The PDK used here is IHP SG13G2 with a modified .lib file: the timing, capacitance and power values were changed, while the .lef, .gds and wire RC files are unchanged. All results below are for the modified .lib, and differ from what the original PDK gives.

<file path="src/rtl/hazard_forward_unit.sv">
// hazard_forward_unit: EX-stage forwarding selects, load-use bubble insertion,
// dcache-miss freeze and branch-flush handling for a 5-stage rv32i pipeline.
`default_nettype none

module hazard_forward_unit #(
    parameter int CNT_W = 32
) (
    input  logic             clk,
    input  logic             rst_n,
    input  logic             id_valid,
    input  logic [4:0]       id_rs1,
    input  logic [4:0]       id_rs2,
    input  logic             id_use_rs1,
    input  logic             id_use_rs2,
    input  logic [4:0]       id_rd,
    input  logic             id_regwrite,
    input  logic             id_is_load,
    input  logic             mem_stall,
    input  logic             br_flush,
    output logic [1:0]       EX_forwarding_sel1,
    output logic [1:0]       EX_forwarding_sel2,
    output logic             stall_if_id,
    output logic             bubble_ex,
    output logic             freeze_all,
    output logic [CNT_W-1:0] load_use_count
);

    typedef struct packed {
        logic       valid;
        logic [4:0] rd;
        logic       regwrite;
        logic       is_load;
    } tag_t;

    localparam logic [CNT_W-1:0] c_one = CNT_W'(1);
    localparam logic [CNT_W-1:0] c_max = '1;
    localparam logic [1:0]       c_sel_reg = 2'b00;
    localparam logic [1:0]       c_sel_wb  = 2'b01;
    localparam logic [1:0]       c_sel_mem = 2'b10;

    tag_t             r_ex;
    tag_t             r_mem;
    tag_t             r_wb;
    logic [4:0]       r_ex_rs1;
    logic [4:0]       r_ex_rs2;
    logic             r_ex_use1;
    logic             r_ex_use2;
    logic [CNT_W-1:0] r_count;
    // Low for the first cycle after reset so every output stays quiet then.
    logic             r_active;

    logic             w_load_use;
    logic             w_do_bubble;
    logic             w_do_stall;
    logic [1:0]       w_sel1;
    logic [1:0]       w_sel2;

    function automatic logic tag_hits(input tag_t t, input logic [4:0] src);
        return t.valid & t.regwrite & (t.rd != 5'd0) & (t.rd == src);
    endfunction

    function automatic logic [1:0] fwd_sel(input logic use_src, input logic [4:0] src,
                                           input tag_t mem_t, input tag_t wb_t);
        logic [1:0] sel;
        sel = c_sel_reg;
        if (use_src) begin
            if (tag_hits(mem_t, src)) begin
                sel = c_sel_mem;
            end else if (tag_hits(wb_t, src)) begin
                sel = c_sel_wb;
            end
        end
        return sel;
    endfunction

    always_comb begin
        w_load_use = id_valid & r_ex.is_load &
                     ((id_use_rs1 & tag_hits(r_ex, id_rs1)) |
                      (id_use_rs2 & tag_hits(r_ex, id_rs2)));
        // A flush already empties EX, so it swallows any load-use stall.
        w_do_bubble = ~mem_stall & (br_flush | w_load_use);
        w_do_stall  = ~mem_stall & ~br_flush & w_load_use;
        w_sel1 = fwd_sel(r_ex.valid & r_ex_use1, r_ex_rs1, r_mem, r_wb);
        w_sel2 = fwd_sel(r_ex.valid & r_ex_use2, r_ex_rs2, r_mem, r_wb);
    end

    assign EX_forwarding_sel1 = r_active ? w_sel1 : c_sel_reg;
    assign EX_forwarding_sel2 = r_active ? w_sel2 : c_sel_reg;
    assign stall_if_id        = r_active & w_do_stall;
    assign bubble_ex          = r_active & w_do_bubble;
    assign freeze_all         = r_active & mem_stall;
    assign load_use_count     = r_count;

    always_ff @(posedge clk or negedge rst_n) begin
        if (!rst_n) begin
            r_ex      <= '0;
            r_mem     <= '0;
            r_wb      <= '0;
            r_ex_rs1  <= 5'd0;
            r_ex_rs2  <= 5'd0;
            r_ex_use1 <= 1'b0;
            r_ex_use2 <= 1'b0;
            r_count   <= '0;
            r_active  <= 1'b0;
        end else begin
            r_active <= 1'b1;
            if (!mem_stall) begin
                r_wb  <= r_mem;
                r_mem <= r_ex;
                if (w_do_bubble) begin
                    r_ex      <= '0;
                    r_ex_rs1  <= 5'd0;
                    r_ex_rs2  <= 5'd0;
                    r_ex_use1 <= 1'b0;
                    r_ex_use2 <= 1'b0;
                end else begin
                    r_ex      <= '{valid: id_valid, rd: id_rd,
                                   regwrite: id_regwrite, is_load: id_is_load};
                    r_ex_rs1  <= id_rs1;
                    r_ex_rs2  <= id_rs2;
                    r_ex_use1 <= id_use_rs1;
                    r_ex_use2 <= id_use_rs2;
                end
                if (w_do_stall && (r_count != c_max)) begin
                    r_count <= r_count + c_one;
                end
            end
        end
    end

endmodule

`default_nettype wire
</file>
<file path="config.mk">
export PLATFORM = ihp-sg13g2
export DESIGN_NAME = hazard_forward_unit
export DESIGN_NICKNAME = d
export VERILOG_FILES = /design/src/rtl/hazard_forward_unit.sv
export SDC_FILE = /design/constraint.sdc
export NUM_CORES = 1
export LEC_CHECK = 0
export ABC_AREA = 1
export BUFFER_PORTS_ARGS = -buffer_cell sg13g2_buf_4
export CORE_MARGIN = 22
export CORE_UTILIZATION = 55
export CTS_CLUSTER_SIZE = 6
export DETAILED_ROUTE_END_ITERATION = 10
export HOLD_SLACK_MARGIN = 0.08
export LIB_FILES = /design/modified/sg13g2_stdcell_typ_1p20V_25C.lib
export PLACE_DENSITY_LB_ADDON = 0.1
export SYNTH_ARGS = -nofsm -noshare
export SYNTH_HDL_FRONTEND = slang
export SYNTH_SLANG_ARGS = --single-unit
export TNS_END_PERCENT = 10
</file>
<file path="constraint.sdc">
create_clock -name clk -period 2.46 [get_ports clk]
set_clock_uncertainty 0.15 [all_clocks]
set_input_delay 0.492 -clock clk [delete_from_list [all_inputs] [get_ports clk]]
set_output_delay 0.492 -clock clk [all_outputs]
set_load 0.02 [all_outputs]
</file>
<file path="ihp-sg13g2_excerpts/config.mk">
# Excerpt of ihp-sg13g2/config.mk
# The design's config.mk overrides what is set with ?=.
export DONT_USE_CELLS += \
sg13g2_lgcp_1 \
sg13g2_sighold \
sg13g2_slgcp_1 \
sg13g2_dfrbp_2
export IO_PLACER_V ?= Metal2
export IO_PLACER_H ?= Metal3
export CORE_MARGIN ?= 17.5
export PLACE_DENSITY ?= 0.65
export MIN_ROUTING_LAYER    ?= Metal2
export MAX_ROUTING_LAYER    ?= Metal5
</file>
<file path="ihp-sg13g2_excerpts/tech.lef">
# Excerpt of ihp-sg13g2/lef/sg13g2_tech.lef
LAYER Metal2
  TYPE ROUTING ;
  DIRECTION VERTICAL ;
  PITCH 0.48 ;
  WIDTH 0.20 ;
END Metal2
LAYER Metal3
  TYPE ROUTING ;
  DIRECTION HORIZONTAL ;
  PITCH 0.42 ;
  WIDTH 0.20 ;
END Metal3
LAYER Metal4
  TYPE ROUTING ;
  DIRECTION VERTICAL ;
  PITCH 0.48 ;
  WIDTH 0.20 ;
END Metal4
LAYER Metal5
  TYPE ROUTING ;
  DIRECTION HORIZONTAL ;
  PITCH 0.42 ;
  WIDTH 0.20 ;
END Metal5
# Excerpt of ihp-sg13g2/lef/sg13g2_stdcell.lef
SITE CoreSite
  CLASS CORE ;
  SIZE 0.48 BY 3.78 ;
END CoreSite
</file>
<file path="ihp-sg13g2_excerpts/setRC.tcl">
# Excerpt of ihp-sg13g2/setRC.tcl
# Resistance in kohm and capacitance in pF, per um of wire. Final timing uses extracted values instead.
set_layer_rc -layer Metal2 -resistance 2.53519E-03 -capacitance 1.69121E-04
set_layer_rc -layer Metal3 -resistance 1.54329E-03 -capacitance 1.82832E-04
set_layer_rc -layer Metal4 -resistance 6.31424E-04 -capacitance 1.66454E-04
set_layer_rc -layer Metal5 -resistance 6.84051E-04 -capacitance 8.57431E-05
set_wire_rc -signal -resistance 2.07259E-03 -capacitance 1.73072E-04
set_wire_rc -clock -resistance 2.48603E-03 -capacitance 1.44812E-04
</file>
<file path="ihp-sg13g2_excerpts/modified/cells.lib">
/* modified .lib: these are not the original PDK's values */
/* Excerpt of the modified library that the flow read. It holds, for a selection of cell families,
   the type with the most instances after synthesis (run 1). It also covers part of the worst setup
   path after layout (run 1). Delay tables are given for some arcs of that path, cut to the rows and
   columns near its slews and loads. Of an arc's conditions, only those that set its delay on the
   path are kept. The other tables are samples, cut to their first index points. Other cells,
   attributes and tables are omitted. */
/* /design/modified/sg13g2_stdcell_typ_1p20V_25C.lib (modified) */
library (sg13g2_stdcell_typ_1p20V_25C) {
  delay_model : table_lookup;
  capacitive_load_unit (1,pf);
  leakage_power_unit : "1pW";
  time_unit : "1ns";
  voltage_unit : "1V";
  nom_voltage : 1.2;
  power_lut_template (POWER_7x7ds1) {
    variable_1 : input_transition_time;
    variable_2 : total_output_net_capacitance;
  }
  lu_table_template (TIMING_DELAY_7x7ds1) {
    variable_1 : input_net_transition;
    variable_2 : total_output_net_capacitance;
  }
  power_lut_template (passive_POWER_7x1ds1) {
    variable_1 : input_transition_time;
  }
  cell (sg13g2_a21oi_1) {
    area : 9.072;
    cell_leakage_power : 123.635;
    pin (Y) {
      direction : "output";
      function : "!((A1*A2)+B1)";
      timing () {
        related_pin : "A1";
        timing_sense : negative_unate;
        timing_type : combinational;
        cell_rise (TIMING_DELAY_7x7ds1) {
          index_1 ("0.0186, 0.0966, 0.174");
          index_2 ("0.001, 0.0234");
          values ( \
            "0.0394046, 0.150111", \
            "0.0610242, 0.177376", \
            "0.0728587, 0.2003" \
          );
        }
      }
    }
    pin (A1) {
      direction : "input";
      capacitance : 0.00265225;
    }
    pin (A2) {
      direction : "input";
      capacitance : 0.00268355;
    }
    pin (B1) {
      direction : "input";
      capacitance : 0.0025329;
    }
  }
  cell (sg13g2_and2_1) {
    area : 9.072;
    cell_leakage_power : 185.774;
    pin (X) {
      direction : "output";
      function : "(A*B)";
    }
    pin (A) {
      direction : "input";
      capacitance : 0.00216118;
    }
    pin (B) {
      direction : "input";
      capacitance : 0.0021557;
    }
  }
  cell (sg13g2_and3_2) {
    area : 12.7008;
    pin (X) {
      direction : "output";
      function : "(A*B*C)";
      timing () {
        related_pin : "A";
        timing_sense : positive_unate;
        timing_type : combinational;
        cell_rise (TIMING_DELAY_7x7ds1) {
          index_1 ("0.0966, 0.174, 0.3294");
          index_2 ("0.001, 0.0468");
          values ( \
            "0.0968128, 0.155716", \
            "0.114938, 0.174873", \
            "0.142637, 0.205045" \
          );
        }
      }
    }
    pin (A) {
      direction : "input";
      capacitance : 0.00217129;
    }
    pin (B) {
      direction : "input";
      capacitance : 0.00214537;
    }
    pin (C) {
      direction : "input";
      capacitance : 0.00214866;
    }
  }
  cell (sg13g2_buf_1) {
    area : 7.2576;
    cell_leakage_power : 93.7694;
    pin (X) {
      direction : "output";
      function : "A";
      timing () {
        related_pin : "A";
        timing_sense : positive_unate;
        timing_type : combinational;
        cell_fall (TIMING_DELAY_7x7ds1) {
          index_1 ("0.0186, 0.0966, 0.174");
          index_2 ("0.0234, 0.039, 0.0648, 0.108");
          values ( \
            "0.0927863, 0.122786, 0.172144, 0.254686", \
            "0.122237, 0.152293, 0.201691, 0.284243", \
            "0.140579, 0.170729, 0.220259, 0.302777" \
          );
        }
      }
    }
    pin (A) {
      direction : "input";
      capacitance : 0.00174281;
    }
  }
  cell (sg13g2_dfrbpq_1) {
    area : 48.9888;
    cell_leakage_power : 709.617;
    pin (Q) {
      direction : "output";
      function : "IQ";
      timing () {
        related_pin : "CLK";
        timing_sense : non_unate;
        timing_type : rising_edge;
        cell_rise (TIMING_DELAY_7x7ds1) {
          index_1 ("0.0186, 0.0966, 0.174");
          index_2 ("0.0234, 0.039, 0.0648");
          values ( \
            "0.252574, 0.301954, 0.383886", \
            "0.29606, 0.345573, 0.427096", \
            "0.325185, 0.374685, 0.456196" \
          );
        }
      }
    }
    pin (CLK) {
      direction : "input";
      capacitance : 0.0026312;
      internal_power () {
        rise_power (passive_POWER_7x1ds1) {
          index_1 ("0.0186, 0.0966, 0.174");
          values ( \
            "0.010384, 0.0100209, 0.0100457" \
          );
        }
      }
    }
    pin (D) {
      direction : "input";
      capacitance : 0.00134864;
    }
    pin (RESET_B) {
      direction : "input";
      capacitance : 0.00483233;
    }
    ff (IQ,IQN) {
      clear : "RESET_B'";
      clocked_on : "CLK";
      next_state : "D";
    }
  }
  cell (sg13g2_inv_1) {
    area : 5.4432;
    cell_leakage_power : 68.0435;
    pin (Y) {
      direction : "output";
      function : "!(A)";
      timing () {
        related_pin : "A";
        timing_sense : negative_unate;
        timing_type : combinational;
        cell_rise (TIMING_DELAY_7x7ds1) {
          index_1 ("0.0186, 0.0966");
          index_2 ("0.001, 0.0234, 0.039");
          values ( \
            "0.0178913, 0.0738603, 0.111479", \
            "0.0346551, 0.11082, 0.149938" \
          );
        }
      }
    }
    pin (A) {
      direction : "input";
      capacitance : 0.0026954;
    }
  }
  cell (sg13g2_nand2_1) {
    area : 7.2576;
    cell_leakage_power : 116.994;
    pin (Y) {
      direction : "output";
      function : "!(A*B)";
      internal_power () {
        related_pin : "B";
        rise_power (POWER_7x7ds1) {
          index_1 ("0.0186, 0.0966");
          index_2 ("0.001, 0.0234");
          values ( \
            "0.00115089, 0.00123794", \
            "0.00106088, 0.00115762" \
          );
        }
      }
    }
    pin (A) {
      direction : "input";
      capacitance : 0.00256848;
    }
    pin (B) {
      direction : "input";
      capacitance : 0.00265053;
    }
  }
  cell (sg13g2_nand4_1) {
    area : 10.8864;
    pin (Y) {
      direction : "output";
      function : "!(A*B*C*D)";
      timing () {
        related_pin : "A";
        timing_sense : negative_unate;
        timing_type : combinational;
        cell_fall (TIMING_DELAY_7x7ds1) {
          index_1 ("0.0186, 0.0966, 0.174");
          index_2 ("0.001, 0.0234");
          values ( \
            "0.0525708, 0.217313", \
            "0.0766211, 0.247941", \
            "0.0935668, 0.278525" \
          );
        }
      }
    }
    pin (A) {
      direction : "input";
      capacitance : 0.00255522;
    }
    pin (B) {
      direction : "input";
      capacitance : 0.0026792;
    }
    pin (C) {
      direction : "input";
      capacitance : 0.00269587;
    }
    pin (D) {
      direction : "input";
      capacitance : 0.00266941;
    }
  }
  cell (sg13g2_nor2_1) {
    area : 7.2576;
    cell_leakage_power : 122.727;
    pin (Y) {
      direction : "output";
      function : "!(A+B)";
    }
    pin (A) {
      direction : "input";
      capacitance : 0.00297987;
    }
    pin (B) {
      direction : "input";
      capacitance : 0.00286068;
    }
  }
  cell (sg13g2_nor2b_2) {
    area : 12.7008;
    pin (Y) {
      direction : "output";
      function : "!(A+!B_N)";
      timing () {
        related_pin : "A";
        timing_sense : negative_unate;
        timing_type : combinational;
        cell_rise (TIMING_DELAY_7x7ds1) {
          index_1 ("0.174, 0.3294");
          index_2 ("0.001, 0.0468");
          values ( \
            "0.058001, 0.221673", \
            "0.0715823, 0.276044" \
          );
        }
      }
    }
    pin (A) {
      direction : "input";
      capacitance : 0.00555822;
    }
    pin (B_N) {
      direction : "input";
      capacitance : 0.00262686;
    }
  }
  cell (sg13g2_o21ai_1) {
    area : 9.072;
    cell_leakage_power : 132.972;
    pin (Y) {
      direction : "output";
      function : "!((A1+A2)*B1)";
      timing () {
        related_pin : "A1";
        timing_sense : negative_unate;
        timing_type : combinational;
        cell_rise (TIMING_DELAY_7x7ds1) {
          index_1 ("0.0186, 0.0966");
          index_2 ("0.001, 0.0234");
          values ( \
            "0.0741941, 0.248226", \
            "0.105837, 0.284196" \
          );
        }
      }
    }
    pin (A1) {
      direction : "input";
      capacitance : 0.00316926;
    }
    pin (A2) {
      direction : "input";
      capacitance : 0.00314016;
    }
    pin (B1) {
      direction : "input";
      capacitance : 0.00301705;
    }
  }
  cell (sg13g2_tiehi) {
    area : 7.2576;
    cell_leakage_power : 96.3897;
    pin (L_HI) {
      direction : "output";
      function : "1";
    }
  }
  cell (sg13g2_xnor2_1) {
    area : 14.5152;
    cell_leakage_power : 153.866;
    pin (Y) {
      direction : "output";
      function : "!(A^B)";
      timing () {
        related_pin : "B";
        timing_sense : positive_unate;
        timing_type : combinational;
        when : "A";
        cell_rise (TIMING_DELAY_7x7ds1) {
          index_1 ("0.0186, 0.0966, 0.174");
          index_2 ("0.001, 0.0234, 0.039");
          values ( \
            "0.0428853, 0.0849845, 0.111954", \
            "0.0632085, 0.106257, 0.133477", \
            "0.0766578, 0.12027, 0.14762" \
          );
        }
      }
      internal_power () {
        related_pin : "B";
        rise_power (POWER_7x7ds1) {
          index_1 ("0.0186, 0.0966, 0.174");
          index_2 ("0.001, 0.0234, 0.039");
          values ( \
            "0.00811375, 0.00808003, 0.00789595", \
            "0.00776982, 0.00793062, 0.00789155", \
            "0.00777551, 0.00794484, 0.00788875" \
          );
        }
      }
    }
    pin (A) {
      direction : "input";
      capacitance : 0.00477852;
    }
    pin (B) {
      direction : "input";
      capacitance : 0.00432506;
    }
  }
}
</file>
Results with the modified .lib:
# --- Word level (Yosys, flattened, before mapping) ---
# Cells that the tools add are included.
classes:
  n_eq_ne: 7
  multipliers: 0
  n_shift: 0
  n_div: 0
  order_cmp: 0
  bitwise: 28
  reduce_logical: 5
  mux: 13
  n_addsub: 1
ops:
  columns: ["op", "n"]
  rows:
  - ["adder 32 x 1 -> 32 bit, second input constant", 1]
  - ["!= test 32 bit, second input constant", 1]
  - ["== test 5 bit", 6]
  - ["bitwise AND 1 bit", 24]
  - ["nonzero test 5 bit", 3]
  - ["two-way mux 2 bit", 6]
  - ["two-way mux 5 bit", 2]
  - ["two-way mux 8 bit", 1]
  - ["two-way mux 1 bit", 4]
  - ["NOT 1 bit", 2]
  - ["OR 1 bit", 2]
  - ["AND reduction 2 bit", 1]
  - ["logical AND 1 bit", 1]
totals:
  regBits: 67
  out_inout_bits: 39
  inputBits: 24
  ramBits: 0
  latchBits: 0
  elab_cells: 70
  mem_count: 0
  romBits: 0

# --- Depth between registers and ports, before layout ---
# Gate-level depths: netlist (run 1).
depth:
  word_depth: 9
  ltp_mapped: 14
  ltp_nobuf: 13

# --- Least setup slack after synthesis (run 1) ---
# No wires, ideal clock.
synth_timing:
  path_kind: "in2out"
  from: "input mem_stall"
  to: "output stall_if_id"
  cell_stages: 8
  t_arrival_ns: 1.500
  path_slack_ns: 0.318
  cell_sequence: "buf_1 > inv_1 > nand2_1 > nor4_1 > nand2_1 > nor2_1 > inv_1 > nor2_1"
synth_via:
  elab_chain_len: 4
synth_lines:
  columns: ["element", "line", "rtl"]
  rows:
  - ["start: declaration", "18", "input logic mem_stall,"]
  - ["NOT 1 bit (no line)", null, null]
  - ["bitwise AND 1 bit (2 in series)", "82", "w_do_stall = ~mem_stall & ~br_flush & w_load_use;"]
  - ["bitwise AND 1 bit", "89", "assign stall_if_id = r_active & w_do_stall;"]
  - ["end: declaration", "22", "output logic stall_if_id,"]
# Every way passes these cells.

# --- Worst setup path in the final report (run 1) ---
layout_timing:
  from: "register r_count[0], in the netlist load_use_count[0]"
  to: "register r_count[7], in the netlist load_use_count[7]"
layout_via:
  elab_chain_len: 3
  elab_cells_between_ends: 4
  classes_between: "1 x add/sub; 1 x eq/ne; 2 x reduce/logical"
layout_lines:
  columns: ["element", "line", "rtl"]
  rows:
  - ["start: declaration", "48", "logic [CNT_W-1:0] r_count;"]
  - ["start signal: assignment", "125", "r_count <= r_count + c_one;"]
  - ["parallel branches: the longest is 3 deep, another holds adder 32 x 1 -> 32 bit", null, null]
# Several ways; the timed one is not identified.
# A chain may end at the register's enable or synchronous reset.

# --- Use of the excerpt's cells after synthesis (run 1) ---
synth_cell_usage:
  columns: ["cell", "n", "area_um2"]
  rows:
  - ["dfrbpq_1", 67, 3282.2]
  - ["nand2_1", 52, 377.4]
  - ["inv_1", 44, 239.5]
  - ["xnor2_1", 34, 493.5]
  - ["nor2_1", 28, 203.2]
  - ["o21ai_1", 24, 217.7]
  - ["a21oi_1", 20, 181.4]
  - ["and2_1", 12, 108.9]
  - ["buf_1", 10, 72.6]
  - ["nand4_1", 7, 76.2]
  - ["and3_2", 1, 12.7]
  - ["nor2b_2", 1, 12.7]
  - ["tiehi", 1, 7.3]
  - ["types not in the excerpt (16)", 110, 1159.2]
  - ["total", 411, 6444.6]

# --- Cell delays on the worst setup path of the routed design (run 1) ---
# Extracted parasitics: loads include the wires, and delays are computed at the effective capacitance, not at the whole load.
layout_path_start:
  path_kind: "reg2reg"
  launch_clock_arrival_ns: 0.2498
layout_path_arcs:
  columns: ["cell", "pins", "edges", "input_wire_delay_ns", "input_transition_ns", "fanout", "load_cap_pF", "cell_delay_ns"]
  rows:
  - ["dfrbpq_1", "CLK to Q", "rise to rise", 0.0000, 0.0252, 5, 0.0237, 0.2570]
  - ["and3_2", "A to X", "rise to rise", 0.0004, 0.1164, 4, 0.0218, 0.1282]
  - ["nand4_1", "A to Y", "rise to fall", 0.0002, 0.0459, 3, 0.0136, 0.1550]
  - ["nor3_2", "C to Y", "fall to rise", 0.0001, 0.1696, 3, 0.0104, 0.1220]
  - ["nand4_1", "A to Y", "rise to fall", 0.0001, 0.1104, 3, 0.0176, 0.2081]
  - ["nor3_2", "C to Y", "fall to rise", 0.0004, 0.2069, 3, 0.0136, 0.1439]
  - ["nand4_1", "A to Y", "rise to fall", 0.0001, 0.1308, 3, 0.0158, 0.2007]
  - ["nor2b_2", "A to Y", "fall to rise", 0.0002, 0.1922, 4, 0.0147, 0.1098]
  - ["and4_2", "A to X", "rise to rise", 0.0001, 0.0938, 5, 0.0197, 0.1410]
  - ["nand4_1", "A to Y", "rise to fall", 0.0003, 0.0480, 2, 0.0053, 0.0938]
  - ["buf_1", "A to X", "fall to fall", 0.0000, 0.0930, 8, 0.0406, 0.1534]
  - ["buf_1", "A to X", "fall to fall", 0.0011, 0.1126, 7, 0.0288, 0.1363]
  - ["nand2_1", "A to Y", "fall to rise", 0.0003, 0.0823, 1, 0.0097, 0.0658]
  - ["xnor2_1", "B to Y", "rise to rise", 0.0002, 0.0539, 1, 0.0045, 0.0587]
layout_path_end:
  t_arrival_ns: 2.2269
  t_required_ns: 2.4218
  path_slack_ns: 0.1949

Results with the modified .lib:
==> run metrics, run 1 <==
Syn-to-layout area delta 22.92%; Die W 152.3 um; Ys Warns 1; hold slack 0.1440 ns; Pwr Density 284.6 nW/um2; final non-filler cell total 524; setup violators final 0; Congestion Overflow GR 0; R2R setup slack 0.19 ns; Placed Cells 494; share of cells above drive strength 1 16.41%; Lkg Pwr 387.5 nW; vias in the first global route 3,126; Syn Area/Cell 15.68 um2; DR vias 3,024; first-pass GRT wire length 19.68 mm; Slew Limit Fails 0; Die Ht 152.3 um; initial core utilization 56.38%; Worst EP required 2.42 ns; CTS sink cnt 67; final hold violations 0; die area 23,180 um2; simple-gate area share of the yosys netlist 25.68%; Syn Inst Count 411; Clock Tree Buf Depth 2; initial antenna violation count 0; Yosys cell types 29; max cap viols 0; Crit-path slowest cell dfrbpq_1; FP Rows 28; Metal3 routed WL 5.730 mm; total core area 11,430 um2; DR vias/cell 5.771; Compound-Gate Fraction of Synth Area 7.261%; TritonCTS Buffers 17; cts hold-fix bufs 0; post-synthesis cell area 6445 um2; ANT nets after route 0; cell taking the most area after synthesis dfrbpq_1; All-Layer GR Usage 7.532%; Hold Path Stages 1; Yosys reg bits 67; Most common cell on crit path nand4_1; RSZ-0062 raised after global routing false; port bufs 62; R2R cell count 13; setup_tns 0 ns; Antenna Cells 0; Well Taps 0; DR WL/cell 23.31 um; Cell Area, Placed 7459 um2; Final nets 537; Residual DRC 0; Crit path largest cell delay 0.26 ns; Post-Route WL 12.22 mm; largest family of logic cells by synthesized area simple AND/OR/NAND/NOR gates; status finished with violations; drt first pass iters 4; failing checks max-fanout violations; Fmax 441.5 MHz; Mapped Nets 435; Root Driver buf_4; sequential area share after synthesis 50.93%; Worst-Skew Late Latency 0.25 ns; Tcrit/Tclk final 92.08%; I/O pins 63; xor-xnor portion of the synthesized cell area 10.14%; Worst Hold Class reg -> reg; design area 7922 um2; worst-path maximum fanout 8; wire length on Metal2 6.290 mm; clk slew on worst S/H paths 0.03 ns; hpwl dp 9.729 mm; largest net degree at the start of global routing 17; Worst-Margin Slew 0.2069 ns; CP Launch Type register; post_cts resized 0; top cells by area, synth dfrbpq_1 (51%), xnor2_1 (7.7%), nand3_1 (6.8%); Worst Setup End Kind register; total power 2.254 mW; Placer Congestion 0.5188; postcts setup bufs 0; maximum VDD drop 0.002843 V; pins over their fanout limit 1; Max-Slew Margin vs Limit 91.75%; H-Tree Level Count 4; Main synth FF type dfrbpq_1; Arr. time, crit path 2.23 ns; mux contribution to synthesized area 0%; Yosys top cell area share 50.93%; top-count cell post-synth dfrbpq_1; DRT iter0 DRCs 160; CTS tree built; crit path time final 2.265 ns; WS Path Type reg -> reg; top post-synthesis cells by count dfrbpq_1 (67), nand2_1 (52), nand3_1 (48); Metal4 WL 188 um; CP cell instances and3_2, nand4_1, nor3_2, nand4_1, nor3_2, nand4_1, nor2b_2, and4_2, nand4_1, buf_1, buf_1, nand2_1, xnor2_1
per-stage QoR:
stage                     utilization, %  setup slack (ns)
after global routing               69.30         0.0001654
after floorplan                        -            0.3183
after global placement             65.25            0.2630
final                              69.30            0.1949
after detailed placement           65.25            0.2301
after CTS                          69.30            0.1976
report_power, final:
| group | internal, mW | switching [mW] |
|---|---|---|
| Clock | 0.347 | 0.288 |
| Combinational | 0.0593 | 0.0854 |
| Sequential | 1.44 | 0.0354 |
| Total | 1.84 | 0.409 |
cell usage in the layout (no fill, tap or decap):
master	n
a21oi_1	20
a221oi_1	1
a22oi_1	5
and2_1	12
and3_1	3
and3_2	1
and4_1	1
and4_2	1
buf_1	35
buf_4	63
buf_8	16
dfrbpq_1	67
inv_1	57
nand2_1	52
nand2_2	2
nand2b_1	10
nand3_1	48
nand3b_1	2
nand4_1	7
nor2_1	28
nor2b_1	3
nor2b_2	1
nor3_1	13
nor3_2	2
nor4_1	4
o21ai_1	24
tiehi	1
xnor2_1	34
xor2_1	11
routing by layer:
layer / track usage [%] / vias up / share of wire (%)
Metal5: 0 / - / 0.057
Metal4: 0 / 2 / 1.5
Metal3: 12.49 / 33 / 47
Metal2: 18.32 / 1367 / 51
Metal1: - / 1622 / -
worst paths after layout:
| check | start | end |
|---|---|---|
| setup / recovery | load_use_count[0] | load_use_count[7] |
| hold / removal | load_use_count[6] | load_use_count[6] |
| setup reg to reg | load_use_count[0] | load_use_count[7] |
| hold reg to reg | load_use_count[6] | load_use_count[6] |
| max in group asynchronous | rst_n | r_ex_rs2[4] |
| min in group asynchronous | rst_n | load_use_count[15] |
flip-flops by register name, summed over array words and instances, names as in the netlist:
name	flops
r_ex_use1	1
r_ex	8
r_wb	7
r_ex_rs1	5
r_mem	7
r_ex_rs2	5
load_use_count	32
r_active	1
r_ex_use2	1
cell families after synthesis:
logic type             count (synthesis)
AO/OA/AOI/OAI                         50
XOR/XNOR                              45
buffers and inverters                 58
flip-flops                            67
other                                  1
AND/OR/NAND/NOR                      190
critical path, delay by kind of cell (launching register included):
family	cells	cell delay, ns
xor gates and xnor gates	1	0.06
and+or+nand+nor	10	1.36
buffers and inverters	2	0.29
DFF	1	0.26
final cells by class:
type                       instances  area, um2
sequential                        67       3282
clock inverter                    13      70.76
inverter                          44      239.5
multi-input combinational        285       2776
fill                             562       3509
tie                                1      7.258
timing repair buffer              97       1154
clock buffer                      17      391.9
Note: power is estimated with default switching activity, not from simulation.
==> run 2: changes to the inputs <==
--- a/config.mk
+++ b/config.mk
@@ -8,12 +8,13 @@
 export ABC_AREA = 1
 export BUFFER_PORTS_ARGS = -buffer_cell sg13g2_buf_4
 export CORE_MARGIN = 22
-export CORE_UTILIZATION = 55
+export CORE_UTILIZATION = 51
 export CTS_CLUSTER_SIZE = 6
 export DETAILED_ROUTE_END_ITERATION = 10
 export HOLD_SLACK_MARGIN = 0.08
 export LIB_FILES = /design/modified/sg13g2_stdcell_typ_1p20V_25C.lib
 export PLACE_DENSITY_LB_ADDON = 0.1
+export SETUP_SLACK_MARGIN = 0.4
 export SYNTH_ARGS = -nofsm -noshare
 export SYNTH_HDL_FRONTEND = slang
 export SYNTH_SLANG_ARGS = --single-unit
==> constraint.sdc (replaced) <==
create_clock -name clk -period 1.9 [get_ports clk]
set_clock_uncertainty 0.15 [all_clocks]
set_input_delay 0.38 -clock clk [delete_from_list [all_inputs] [get_ports clk]]
set_output_delay 0.38 -clock clk [all_outputs]
set_load 0.02 [all_outputs]
Results with the modified .lib:
==> run 2 against run 1 <==
The flow still finishes with violations (max-fanout violations); final cell count is 10% higher; hold slack worse by 0.0049 ns; clock power is 29% higher; wire length grew 9.8%; setup slack got worse by 0.19 ns; sequential share of layout area decreased by 2.7 points; die area rose by 5.5%; power up 31%; critical path depth decreased by 1; combinational power increased by 51%; sequential cell count did not move; critical path type is now reg -> out; critical endpoint is now stall_if_id; largest power group unchanged; highest routed layer is now Metal4.
==> run metrics, run 2 (synthesis gave the netlist of run 1 again) <==
vias in the first global route 3,403; CTS sink cnt 67; pre-CTS setup slack -0.04060 ns; Worst-Margin Slew 0.2562 ns; most frequent cells in the layout buf_1 (70), buf_4 (63), dfrbpq_1 (56); cts hold-fix bufs 0; FP Rows 29; Worst Hold Class reg -> reg; Cell Area, Placed 7568 um2; Congestion Overflow GR 0; DR WL/cell 23.25 um; hpwl dp 9.949 mm; DRT iter0 DRCs 174; total core area 12,310 um2; final worst slack 0.002535 ns; first-pass GRT wire length 21.27 mm; Syn-to-layout area delta 32.29%; Worst-Skew Late Latency 0.25 ns; H-Tree Level Count 4; TritonCTS Buffers 17; hold slack 0.1391 ns; share of cells above drive strength 1 23.92%; most common cell after layout, fill and taps aside buf_1; DR vias 3,268; max cap viols 0; Lkg Pwr 427.6 nW; DR vias/cell 5.664; clk slew on worst S/H paths 0.03 ns; Slew Limit Fails 0; die area 24,470 um2; Worst Setup End Kind output port; worst setup path start r_ex[3]; initial antenna violation count 0; Well Taps 0; pins over their fanout limit 1; port bufs 62; drt first pass iters 4; largest net degree at the start of global routing 17; status finished with violations; design area 8526 um2; Fmax 527.0 MHz; Placer Congestion 0.5094; RSZ-0062 raised after global routing true; Clock Tree Buf Depth 2; Max-Slew Margin vs Limit 89.78%; setup violators final 0; CTS tree built; CP Launch Type register; Final nets 590; WS Path Type reg -> out; R2R setup slack 0.01 ns; max FFs per register 32; Arr. time, crit path 1.37 ns; All-Layer GR Usage 7.727%; ANT nets after route 0; failing checks max-fanout violations; Pwr Density 346.4 nW/um2; final hold violations 0; setup_tns 0 ns; Tcrit/Tclk final 99.87%; Antenna Cells 0; total power 2.953 mW; worst-path maximum fanout 3; maximum VDD drop 0.004749 V; Die Ht 156.4 um; Root Driver buf_4; hold wc startpoint load_use_count[29]; initial core utilization 52.34%; reg2reg start r_ex[3]; Post-Route WL 13.42 mm; I/O pins 63; Residual DRC 0; crit path time final 1.897 ns; Worst EP required 1.37 ns; Die W 156.4 um
## run 2: changes by cell type in the layout (fill, tap and decap cells not counted), sizes merged
cell / previous run / this run
buf: 114 / 167
## run 2: per-stage QoR
stage,util [%],instances
after floorplan,-,411
after global placement,61.46,507
after detailed placement,61.46,507
after CTS,67.60,572
after global routing,69.25,577
final,69.25,577
## run 2: final cells by class
class	instances	area [um2]
Clock buffer	17	391.9
Clock inverter	13	70.76
Fill cell	582	3787
Inverter	44	250.4
Multi-Input combinational cell	285	2845
Sequential cell	67	3302
Tie cell	1	7.258
Timing Repair Buffer	150	1658
## run 2: final timing paths
kind | endpoint | depth (start not counted)
min in group asynchronous | r_ex[1] | 1
hold reg to reg | load_use_count[29] | 1
setup reg to reg | r_ex_rs1[3] | 20
hold / removal | load_use_count[29] | 1
max in group asynchronous | load_use_count[25] | 4
setup / recovery | stall_if_id | 12
## run 2: routing by layer
layer | wire, um | track usage [%] | vias up | part of all wire [%]
Metal4 | 554 | 0 | 0 | 4.1
Metal1 | - | - | 1724 | -
Metal3 | 6100 | 12.58 | 86 | 45
Metal5 | 0 | 0 | - | 0
Metal2 | 6760 | 19.10 | 1458 | 50
## run 2: what timing repair did
item                                    CTS  global route
setup buffers                            35             5
hold endpoints to repair                  0             0
gates resized for setup                  11            43
endpoints found under the setup margin   54            58
pin swaps                                 7            12
## run 2: critical path, cell delays in order (launching register included)
cell	delay [ns]
dfrbpq_2	0.21
inv_2	0.04
o21ai_1	0.06
a221oi_1	0.11
nand4_1	0.14
o21ai_1	0.12
buf_2	0.09
buf_2	0.06
nand2_2	0.04
nor2_2	0.07
inv_2	0.03
nor2_2	0.07
buf_8	0.08
## run 2: power by group
| group | switching (mW) | internal [mW] |
|---|---|---|
| combinational | 0.126 | 0.0925 |
| sequential | 0.0489 | 1.87 |
| clock | 0.368 | 0.449 |
